==> config.mk <==
export PLATFORM = asap7
export DESIGN_NAME = cd_efm_frame_sync
export DESIGN_NICKNAME = d
export VERILOG_FILES = /design/src/rtl/cd_efm_frame_sync.sv
export SDC_FILE = /design/constraint.sdc
export NUM_CORES = 1
export LEC_CHECK = 0
export ABC_AREA = 1
export BUFFER_PORTS_ARGS = -buffer_cell BUFx4_ASAP7_75t_R
export CORE_MARGIN = 1
export CORE_UTILIZATION = 45
export CORNER = WC
export CTS_CLUSTER_SIZE = 28
export DETAILED_ROUTE_END_ITERATION = 16
export GPL_TIMING_DRIVEN = 0
export SLEW_MARGIN = 25
export SYNTH_ARGS = -nofsm -noshare
export SYNTH_HDL_FRONTEND = slang
export SYNTH_SLANG_ARGS = --single-unit
==> constraint.sdc <==
# times in ps, capacitances in fF
create_clock -name clk -period 885 [get_ports clk]
set_input_delay 177 -clock clk [delete_from_list [all_inputs] [get_ports clk]]
set_output_delay 177 -clock clk [all_outputs]
set_load 10 [all_outputs]
==> src/rtl/cd_efm_frame_sync.sv <==
// -----------------------------------------------------------------------------
// cd_efm_frame_sync
//
// Frame synchroniser for the audio CD decoder path. Consumes the NRZI-decoded
// EFM channel-bit stream, hunts for the frame sync pattern and qualifies lock
// over consecutive correctly spaced syncs. Once locked, it flywheels through
// isolated missed syncs and slices each frame into 14-bit EFM symbols. Each
// symbol is tagged with its position in the frame.
//
// Frame layout by bit position (pos 0 is the bit after the last sync bit):
//   0..2                 merging bits
//   3+17k .. 16+17k      EFM symbol k
//   17+17k .. 19+17k     merging bits after symbol k
//   last SYNC_BITS bits  sync pattern
//
// Ports:
//   clk          clock
//   rst          synchronous active-high reset
//   bit_in       channel bit
//   bit_valid    bit_in is valid this cycle
//   sym_data     14-bit symbol; first-received bit in bit 13
//   sym_valid    one-cycle pulse, sym_data/sym_index valid
//   sym_index    symbol position in frame, 0..SYMBOLS-1
//   frame_start  one-cycle pulse, frame boundary accepted
//   sync_miss    one-cycle pulse, expected sync absent while locked
//   locked       frame lock achieved
//   err_count    saturating count of sync misses
//
// All outputs are registered. They appear one cycle after the bit_valid cycle
// that causes them. SYNC_BITS must be at least 14, because the symbol is taken
// from the tail of the sync shift register.
// -----------------------------------------------------------------------------
module cd_efm_frame_sync #(
  parameter int                   SYMBOLS      = 33,
  parameter int                   SYNC_BITS    = 24,
  parameter logic [SYNC_BITS-1:0] SYNC_PATTERN = 24'b100000000001000000000010,
  parameter int                   LOCK_COUNT   = 2,
  parameter int                   UNLOCK_COUNT = 3,
  parameter int                   ERR_W        = 8
) (
  input  logic             clk,
  input  logic             rst,
  input  logic             bit_in,
  input  logic             bit_valid,
  output logic [13:0]      sym_data,
  output logic             sym_valid,
  output logic [5:0]       sym_index,
  output logic             frame_start,
  output logic             sync_miss,
  output logic             locked,
  output logic [ERR_W-1:0] err_count
);

  localparam int FRAME_BITS = SYNC_BITS + 3 + 17 * SYMBOLS;
  localparam int PW         = $clog2(FRAME_BITS);
  localparam int GW         = $clog2(LOCK_COUNT + 1);
  localparam int MW         = $clog2(UNLOCK_COUNT + 1);

  localparam logic [PW-1:0] POS_LAST = PW'(FRAME_BITS - 1);

  localparam logic [1:0] ST_HUNT   = 2'd0;
  localparam logic [1:0] ST_VERIFY = 2'd1;
  localparam logic [1:0] ST_LOCKED = 2'd2;

  // State registers
  logic [1:0]           state_r;
  logic [SYNC_BITS-1:0] shreg_r;
  logic [PW-1:0]        pos_r;
  logic [GW-1:0]        good_r;
  logic [MW-1:0]        miss_r;
  logic [ERR_W-1:0]     err_r;
  logic                 locked_r;
  logic [13:0]          sym_data_r;
  logic [5:0]           sym_index_r;
  logic                 sym_valid_r;
  logic                 frame_start_r;
  logic                 sync_miss_r;

  // Next-state values
  logic [1:0]           state_s;
  logic [SYNC_BITS-1:0] shreg_s;
  logic [PW-1:0]        pos_s;
  logic [GW-1:0]        good_s;
  logic [MW-1:0]        miss_s;
  logic [ERR_W-1:0]     err_s;
  logic                 locked_s;
  logic [13:0]          sym_data_s;
  logic [5:0]           sym_index_s;
  logic                 sym_valid_s;
  logic                 frame_start_s;
  logic                 sync_miss_s;

  // Helpers
  logic [SYNC_BITS-1:0] shift_s;
  logic                 match_s;
  logic                 boundary_s;
  logic [GW-1:0]        good_inc_s;
  logic [MW-1:0]        miss_inc_s;
  logic [ERR_W-1:0]     err_sat_s;
  logic                 sym_hit_s;
  logic [5:0]           sym_k_s;

  // Compare pos against every symbol-end position. Symbol k ends at
  // 16 + 17k, and the matching k becomes the index.
  always_comb begin
    sym_hit_s = 1'b0;
    sym_k_s   = 6'd0;
    for (int k = 0; k < SYMBOLS; k++) begin
      sym_hit_s = sym_hit_s | (pos_r == PW'(16 + 17 * k));
      sym_k_s   = (pos_r == PW'(16 + 17 * k)) ? 6'(k) : sym_k_s;
    end
  end

  // Shift window, sync match and counter increments for the current bit
  always_comb begin
    shift_s    = {shreg_r[SYNC_BITS-2:0], bit_in};
    match_s    = (shift_s == SYNC_PATTERN);
    boundary_s = (pos_r == POS_LAST);
    good_inc_s = good_r + GW'(1);
    miss_inc_s = miss_r + MW'(1);
    err_sat_s  = (err_r == {ERR_W{1'b1}}) ? err_r : err_r + ERR_W'(1);
  end

  // Hunt / verify / locked state machine and output event generation
  always_comb begin
    state_s       = state_r;
    shreg_s       = shreg_r;
    pos_s         = pos_r;
    good_s        = good_r;
    miss_s        = miss_r;
    err_s         = err_r;
    locked_s      = locked_r;
    sym_data_s    = sym_data_r;
    sym_index_s   = sym_index_r;
    sym_valid_s   = 1'b0;
    frame_start_s = 1'b0;
    sync_miss_s   = 1'b0;

    if (bit_valid) begin
      shreg_s = shift_s;
      case (state_r)
        ST_HUNT: begin
          if (match_s) begin
            pos_s  = '0;
            good_s = GW'(1);
            miss_s = '0;
            if (LOCK_COUNT == 1) begin
              state_s       = ST_LOCKED;
              locked_s      = 1'b1;
              frame_start_s = 1'b1;
            end else begin
              state_s = ST_VERIFY;
            end
          end else begin
            pos_s = pos_r;
          end
        end

        ST_VERIFY: begin
          // Only the expected boundary is examined. A pattern elsewhere in the
          // frame is treated as data.
          if (boundary_s) begin
            pos_s = '0;
            if (match_s) begin
              good_s = good_inc_s;
              if (good_inc_s == GW'(LOCK_COUNT)) begin
                state_s       = ST_LOCKED;
                locked_s      = 1'b1;
                frame_start_s = 1'b1;
                miss_s        = '0;
              end else begin
                state_s = ST_VERIFY;
              end
            end else begin
              state_s = ST_HUNT;
              good_s  = '0;
            end
          end else begin
            pos_s = pos_r + PW'(1);
          end
        end

        ST_LOCKED: begin
          if (boundary_s) begin
            pos_s = '0;
            if (match_s) begin
              miss_s        = '0;
              frame_start_s = 1'b1;
            end else begin
              sync_miss_s = 1'b1;
              err_s       = err_sat_s;
              miss_s      = miss_inc_s;
              if (miss_inc_s == MW'(UNLOCK_COUNT)) begin
                // Lock lost. Hunting resumes with the next valid bit.
                state_s  = ST_HUNT;
                locked_s = 1'b0;
                miss_s   = '0;
                good_s   = '0;
              end else begin
                // Flywheel: keep the frame timing as if the sync were present.
                frame_start_s = 1'b1;
              end
            end
          end else begin
            pos_s = pos_r + PW'(1);
            if (sym_hit_s) begin
              sym_valid_s = 1'b1;
              sym_data_s  = shift_s[13:0];
              sym_index_s = sym_k_s;
            end else begin
              sym_valid_s = 1'b0;
            end
          end
        end

        default: begin
          state_s  = ST_HUNT;
          locked_s = 1'b0;
          pos_s    = '0;
          good_s   = '0;
          miss_s   = '0;
        end
      endcase
    end else begin
      state_s = state_r;
    end
  end

  // Register state and outputs. Synchronous reset clears everything.
  always_ff @(posedge clk) begin
    if (rst) begin
      state_r       <= ST_HUNT;
      shreg_r       <= '0;
      pos_r         <= '0;
      good_r        <= '0;
      miss_r        <= '0;
      err_r         <= '0;
      locked_r      <= 1'b0;
      sym_data_r    <= 14'd0;
      sym_index_r   <= 6'd0;
      sym_valid_r   <= 1'b0;
      frame_start_r <= 1'b0;
      sync_miss_r   <= 1'b0;
    end else begin
      state_r       <= state_s;
      shreg_r       <= shreg_s;
      pos_r         <= pos_s;
      good_r        <= good_s;
      miss_r        <= miss_s;
      err_r         <= err_s;
      locked_r      <= locked_s;
      sym_data_r    <= sym_data_s;
      sym_index_r   <= sym_index_s;
      sym_valid_r   <= sym_valid_s;
      frame_start_r <= frame_start_s;
      sync_miss_r   <= sync_miss_s;
    end
  end

  assign sym_data    = sym_data_r;
  assign sym_valid   = sym_valid_r;
  assign sym_index   = sym_index_r;
  assign frame_start = frame_start_r;
  assign sync_miss   = sync_miss_r;
  assign locked      = locked_r;
  assign err_count   = err_r;

endmodule

Yosys cells after proc, flatten, opt, wreduce, memory -nomap -nowiden
Cells that the tools add are included.
Widths: inputs -> output; s select.
{"block": "op_classes", "addsub": 4, "n_bitwise": 38, "eq_ne": 47, "mux": 70, "reduce_logical": 11}
{"operator": "$eq 10x9->1 const B", "count": 15}
{"operator": "$eq 10x8->1 const B", "count": 8}
{"operator": "$mux 5", "count": 16}
{"operator": "$eq 10x10->1 const B", "count": 4}
{"operator": "$eq 10x7->1 const B", "count": 4}
{"operator": "$mux 2", "count": 18}
{"operator": "$mux 4", "count": 8}
{"operator": "$or 1x1->1", "count": 32}
{"operator": "$eq 24x24->1 const B", "count": 1}
{"operator": "$eq 10x6->1 const B", "count": 2}
{"operator": "$mux 10", "count": 2}
{"operator": "$pmux 10 s2", "count": 1}
{"operator": "$pmux 2 s3", "count": 3}
{"operator": "$mux 1", "count": 15}
{"operator": "$ne 2x2->1 const B", "count": 7}
{"operator": "$mux 3", "count": 4}
{"operator": "$reduce_and 6->1", "count": 2}
{"operator": "$add 10x1->10 const B", "count": 1}
{"operator": "$eq 10x5->1 const B", "count": 1}
{"operator": "$add 8x1->8 const B", "count": 1}
{"operator": "$eq 8x8->1 const B", "count": 1}
{"operator": "$reduce_and 8->1", "count": 1}
{"operator": "$reduce_or 4->1", "count": 2}
{"operator": "$eq 2x2->1 const B", "count": 3}
{"operator": "11 further kinds", "count": 18}
{"block": "word_totals", "register_bits": 71, "word_cells": 182}

Depth between registers and ports, before layout
Gate-level depths: netlist of the first run.
{"block": "depth", "ltp_word": 34, "mapped_depth": 14, "depth_no_buf": 11}

Worst setup path before layout of the first run
Ideal clock, no wire load.
{"block": "synth_path", "path_type": "input port to flip-flop", "startpoint": "input bit_in", "endpoint": "register pos_r[5]", "slack_ps": 353.4, "t_required_ps": 855.1, "n_path_buf": 2, "arrival_time_ps": 501.7, "cell_stages": 9, "setup_ps": 29.9, "cell_sequence": "INVx1 -> AND4x1 -> AND2x2 -> NAND2x1 -> AO21x1 -> BUFx2 -> BUFx2 -> OR3x1 -> AOI21x1"}
{"block": "synth_via", "elab_chain_len": 3}
{"item": "from (decl)", "line_no": "43", "source": "input logic bit_in,"}
{"item": "$eq 24x24->1", "line_no": "117", "source": "match_s = (shift_s == SYNC_PATTERN);"}
{"item": "$ne 2x2->1 (no source line)"}
{"item": "$reduce_and 2->1 (no source line)"}
{"item": "to (signal assigned)", "line_no": "247", "source": "pos_r <= pos_s;"}
{"item": "to (decl)", "line_no": "68", "source": "logic [PW-1:0] pos_r;"}
No other way between the ends.
A chain may end at the register's enable or synchronous reset.

Worst setup path in the final report of the first run
{"block": "layout_path", "startpoint": "register pos_r[3]", "endpoint": "register sym_data_r[12] (netlist: sym_data[12])"}
{"block": "layout_via", "elab_chain_len": 34, "word_cells_on_any_way": 68, "cone_classes": "eq/ne (34); bitwise (33); reduce/logical (1)"}
{"item": "$eq 10x5->1 or $eq 10x6->1 (tied branches)"}
{"item": "$or 1x1->1 (32 in a row)", "line_no": "109", "source": "sym_hit_s = sym_hit_s | (pos_r == PW'(16 + 17 * k));"}
{"item": "$reduce_and 4->1 (no source line) (*)"}
{"item": "to (signal assigned)", "line_no": "252", "source": "sym_data_r <= sym_data_s;"}
{"item": "to (decl)", "line_no": "73", "source": "logic [13:0] sym_data_r;"}
Mark *: on every way between the ends. The rest lies on a longest branch, timed or not.

==> impl_metrics.json, run 1 <==
{
  "outcome": "finished clean",
  "reg2reg_depth": 11,
  "num_rows": 48,
  "timing.rr.end": "sym_data[12]",
  "area_growth_pct": 11.4,
  "hold_slack_ps": 75.1,
  "postSynthCellCount": 642,
  "dr_wl_m3_um": 768,
  "crit_required_ps": 956,
  "p_leak_nw": 1190,
  "grt_usage_pct": 8.19,
  "worst_pin_slew_ps": 171,
  "firstDrtPassIters": 3,
  "nNetsFinal": 692,
  "drv_cap": 0,
  "grt_pass1_wl_um": 2390,
  "grt.overflow.total": 0,
  "fin_util_pct": 50.7,
  "die_width_um": 15.1,
  "reg2reg_from": "pos_r[3]",
  "crit_type": "flop to flop",
  "core_um2": 169,
  "grt_max_degree": 15,
  "power.density_nw_per_um2": 1850,
  "timing.setup.tns_ps": 0,
  "synth.distinct_cells": 30,
  "clk_latency_ps": 96,
  "hold_violations": 0,
  "cts_buffers": 9,
  "grt_setup_unrepaired": "false",
  "syn_area_um2": 76.8,
  "period_share_pct": 65.6,
  "drt.antenna.violating_nets": 0,
  "ctsResizeCount": 0,
  "via_count": 5180,
  "cts_setup_buffers": 0,
  "rrSetupSlack_ps": 304,
  "drt-m2-wl_um": 611,
  "htreeDepth": 3,
  "slew_headroom_pct": 46.7,
  "worstHoldStart": "shreg_r[15]",
  "syn-num-nets": 646,
  "vias_per_cell": 6.57,
  "yosys_warnings": 1,
  "wl_m4_um": 52,
  "drc": 0,
  "dp_hpwl_um": 1160,
  "setup_viol": 0,
  "drt_iter0_drc": 74,
  "cts.clk_slew.worst_paths_ps": 40,
  "diodes": 0,
  "portBuffers": 35,
  "initial_utilization_pct": 45.5,
  "hold_class": "flop to flop",
  "worst_hold_path.num_cells": 1,
  "drive_above_1_share_pct": 28.1,
  "cp_max_fo": 10,
  "io_pins": 36,
  "place.gp.congestion": 0.537,
  "cts_tree": "done",
  "peakVddDrop_mv": 0.631,
  "clk_path_buf_depth": 2,
  "fp.dieH_um": 15.1,
  "finalWirelength_um": 1470,
  "dieArea_um2": 227,
  "synth_area_per_cell_um2": 0.120,
  "grt_pass1_vias": 4970,
  "worst_ep_arrival_time_ps": 652,
  "wire_per_inst_um": 1.86,
  "startpoint_type": "flop",
  "crit_path_end_kind": "flop",
  "synth-seq-area-share_pct": 27.0,
  "hold_buffers": 0,
  "clock-skew-final_ps": 7.76,
  "clock.fmax_mhz": 1720,
  "slew_viol_final": 0,
  "holdPathEnd": "shreg_r[16]",
  "cts-root-buf": "BUFx4",
  "layout_min_cycle_time_ps": 581,
  "cts.sinks": 71,
  "ys_ff_latch": 71
}
layout make-up:
cell class	instances	area (um^2)
Buffer	28	2.74
Clock buffer	10	1.36
Clock inverter	6	0.991
Fill cell	929	83.2
Inverter	96	4.55
Multi-Input combinational cell	447	48.8
Sequential cell	71	20.7
Tap cell	96	2.80
Timing Repair Buffer	35	3.57
layout by cell type, fill, tap and decap left out, drive strengths merged:
cell type / n
BUF: 73
NAND2: 91
CKINVDC: 2
AND2: 29
NOR2: 82
OAI21: 33
INV: 100
AOI21: 53
OAI22: 5
OA211: 2
OA21: 33
OR3: 7
AOI211: 1
NAND3: 39
AND4: 12
NOR3: 8
XOR2: 11
AND3: 21
AO21: 20
DFFHQN: 71
cells in the mapped netlist, drive strengths merged:
cell type / number / share of area, %
AND2: 29 / 3.7
OR3: 7 / 0.80
AO21: 20 / 2.3
OAI21: 33 / 5.0
BUF: 28 / 3.6
NOR3: 8 / 1.7
AOI211: 1 / 0.23
NOR2: 82 / 11
NAND2: 91 / 11
NAND3: 39 / 8.1
AOI21: 53 / 8.1
OA21: 33 / 4.4
OAI22: 5 / 0.95
INV: 96 / 5.9
AND3: 21 / 2.5
XOR2: 11 / 2.3
DFFHQN: 71 / 27
AND4: 12 / 1.6
OA211: 2 / 0.30
flip-flops by register name, indices dropped and copies added, names as in the netlist:
signal,count
err_count,8
frame_start,1
good_r,2
locked,1
miss_r,2
pos_r,10
shreg_r,23
state_r,2
sym_data,14
sym_index,6
sym_valid,1
sync_miss,1
logic make-up (layout without fill, tap and decap cells):
logic type,count (synthesis),count (layout),synth area share (%)
and+or+nand+nor,289,289,40.0
DFF,71,71,27.0
buffers and inverters,124,175,9.50
AOI/OAI and AO/OA,147,147,21.2
xor gates and xnor gates,11,11,2.30
report_power, final:
part           internal [mW]  switching [mW]
clock                 0.0265          0.0314
combinational        0.00784          0.0129
sequential            0.0769         0.00178
stage by stage:
step	worst slack, ps	area [um^2]	cells	power, mW
2_1_floorplan	353	76.8	642	0.100
3_3_place_gp	268	83.1	773	0.104
3_5_place_dp	270	83.1	773	0.104
4_1_cts	305	85.5	789	0.159
5_1_grt	280	85.5	789	0.162
6_report	304	85.5	789	0.159
worst max-delay path, stage by stage (launching register included):
cell,delay (ps)
DFFHQNx1,133
NAND2x2,52
NOR2x2,37
INVx1,24
NOR3x1,33
NOR2x1,31
NAND3x1,30
NOR2x1,24
AOI21x1,82
BUFx6f,65
OAI21x1,20
AOI21x1,20
worst max path at each step:
stage                   from            to  slack, ps  depth (start not counted)
finish              pos_r[3]  sym_data[12]        304                         11
global route        pos_r[3]  sym_index[2]        280                         11
CTS                 pos_r[3]  sym_data[12]        305                         11
detailed placement    bit_in      pos_r[8]        270                         10
global placement      bit_in      pos_r[7]        268                         10
floorplan             bit_in      pos_r[5]        353                          9
layer usage:
| layer | vias up | GRT usage (%) | share of wire [%] |
|---|---|---|---|
| M1 | 2151 | - | - |
| M2 | 2845 | 18.3 | 42 |
| M3 | 143 | 17.4 | 52 |
| M4 | 41 | 1.24 | 3.5 |
| M5 | 0 | 2.55 | 2.7 |
| M6 | 0 | 0 | 0 |
| M7 | - | 0 | 0 |
(Power assumes the default switching activity.)
==> run 2: changes to the inputs <==
clock period = 570 ps   (was 885 ps; I/O delays follow)
==> impl_metrics.json, run 2 (synthesis gave the netlist of run 1 again) <==
{
  "finalWirelength_um": 1480,
  "slew_headroom_pct": 64.5,
  "die_width_um": 15.1,
  "grt_setup_unrepaired": "false",
  "dp_cells": 773,
  "core_um2": 169,
  "firstDrtPassIters": 3,
  "portBuffers": 35,
  "worst_ep_arrival_time_ps": 619,
  "fin_util_pct": 51.0,
  "crit_type": "flop to flop",
  "dp_hpwl_um": 1160,
  "drv_cap": 0,
  "final_common_cell": "NAND2x1",
  "grt.overflow.total": 0,
  "cts_tree": "done",
  "worst_hold_path.num_cells": 3,
  "cp_max_fo": 10,
  "worst_pin_slew_ps": 114,
  "cts.sinks": 71,
  "nNetsFinal": 696,
  "wire_per_inst_um": 1.87,
  "via_count": 5182,
  "clock-skew-final_ps": 7.58,
  "crit_path_end_kind": "flop",
  "hold_violations": 0,
  "layout_min_cycle_time_ps": 548,
  "grt_pass1_vias": 4980,
  "crit_required_ps": 641,
  "grt_max_degree": 15,
  "outcome": "finished clean",
  "drt_iter0_drc": 71,
  "grt_usage_pct": 8.20,
  "drive_above_1_share_pct": 29.3,
  "num_rows": 48,
  "vias_per_cell": 6.53,
  "final_cell_mix": "NAND2x1, INVx1, DFFHQNx1",
  "cts.clk_slew.worst_paths_ps": 42,
  "diodes": 0,
  "hold_buffers": 0,
  "hold_class": "input pin to flop",
  "slew_viol_final": 0,
  "initial_utilization_pct": 45.5,
  "reg2reg_depth": 12,
  "clock.fmax_mhz": 1820,
  "cts_buffers": 9,
  "power.density_nw_per_um2": 2850,
  "slowest_delay_ps": 129,
  "hold_slack_ps": 54.8,
  "startpoint_type": "flop",
  "final_cells": 793,
  "htreeDepth": 3,
  "regMostFlops": "shreg_r",
  "dieArea_um2": 227,
  "p_leak_nw": 1200,
  "clk_latency_ps": 96,
  "fp.dieH_um": 15.1,
  "slowest_stage": "DFFHQNx2",
  "period_share_pct": 96.2,
  "peakVddDrop_mv": 0.977,
  "cts-root-buf": "BUFx4",
  "area_growth_pct": 12.1,
  "drt.antenna.violating_nets": 0,
  "clk_path_buf_depth": 2,
  "setup_viol": 0,
  "crit_path_cell_trace": "INVx2 -> NOR2x2 -> NAND2x1 -> NOR2x1 -> OAI21x1 -> INVx1 -> NOR2x1 -> NAND2x1 -> OAI21x1 -> BUFx3 -> NAND3x1 -> AOI21x1",
  "largest_reg_flops": 23,
  "grt_pass1_wl_um": 2400,
  "place.gp.congestion": 0.537,
  "io_pins": 36,
  "p_total_mw": 0.245,
  "drc": 0
}
-- run 2: per-layer routing --
| layer | vias to the layer above | routed length [um] | global-route usage (%) |
|---|---|---|---|
| M7 | - | 0 | 0 |
| M6 | 0 | 0 | 0 |
| M5 | 0 | 39 | 2.55 |
| M4 | 43 | 50 | 1.24 |
| M3 | 140 | 773 | 17.4 |
| M2 | 2840 | 614 | 18.3 |
| M1 | 2159 | - | - |
-- run 2: what timing repair did --
| action | in CTS | in global routing |
|---|---|---|
| pin swaps | 1 | 0 |
| setup buffers | 1 | 3 |
| setup endpoints to repair | 22 | 22 |
| gates cloned | 0 | 0 |
| gates resized for setup | 2 | 3 |
-- run 2: power by group --
group          leakage [nW]  switching, mW  internal [mW]
sequential              186        0.00276          0.119
clock                  34.2         0.0487         0.0411
combinational           984         0.0200         0.0122
-- run 2: worst max-delay path, delay by kind of cell, from the launching register on --
kind	cells	cell delay, ps
AND/OR/NAND/NOR	6	185
flip-flops	1	129
AO/OA/AOI/OAI	3	83
buffers and inverters	3	124
-- run 2: path summary, 6_finish.rpt --
path / from / endpoint / slack, ps
setup / recovery: pos_r[4] / sym_data[12] / 22
hold / removal: bit_in / sym_data[0] / 55
setup reg to reg: pos_r[4] / sym_data[12] / 22
hold reg to reg: shreg_r[15] / shreg_r[16] / 75
-- run 2: cell type report --
| class | instances | area, um^2 |
|---|---|---|
| buffer | 28 | 2.74 |
| timing repair buffer | 39 | 3.99 |
| clock inverter | 6 | 0.991 |
| tap | 96 | 2.80 |
| sequential | 71 | 20.8 |
| clock buffer | 10 | 1.36 |
| inverter | 96 | 4.55 |
| fill | 928 | 82.6 |
| multi-input combinational | 447 | 48.8 |
-- run 2: through the flow --
| stage | TNS (ps) | area, um^2 | setup WS, ps |
|---|---|---|---|
| global route | 0 | 86.0 | 3.78 |
| finish | 0 | 86.0 | 21.7 |
| global placement | -5.63 | 83.1 | -2.35 |
| detailed placement | -0.684 | 83.1 | -0.364 |
| CTS | 0 | 85.6 | 11.8 |
| floorplan | 0 | 76.8 | 53.0 |
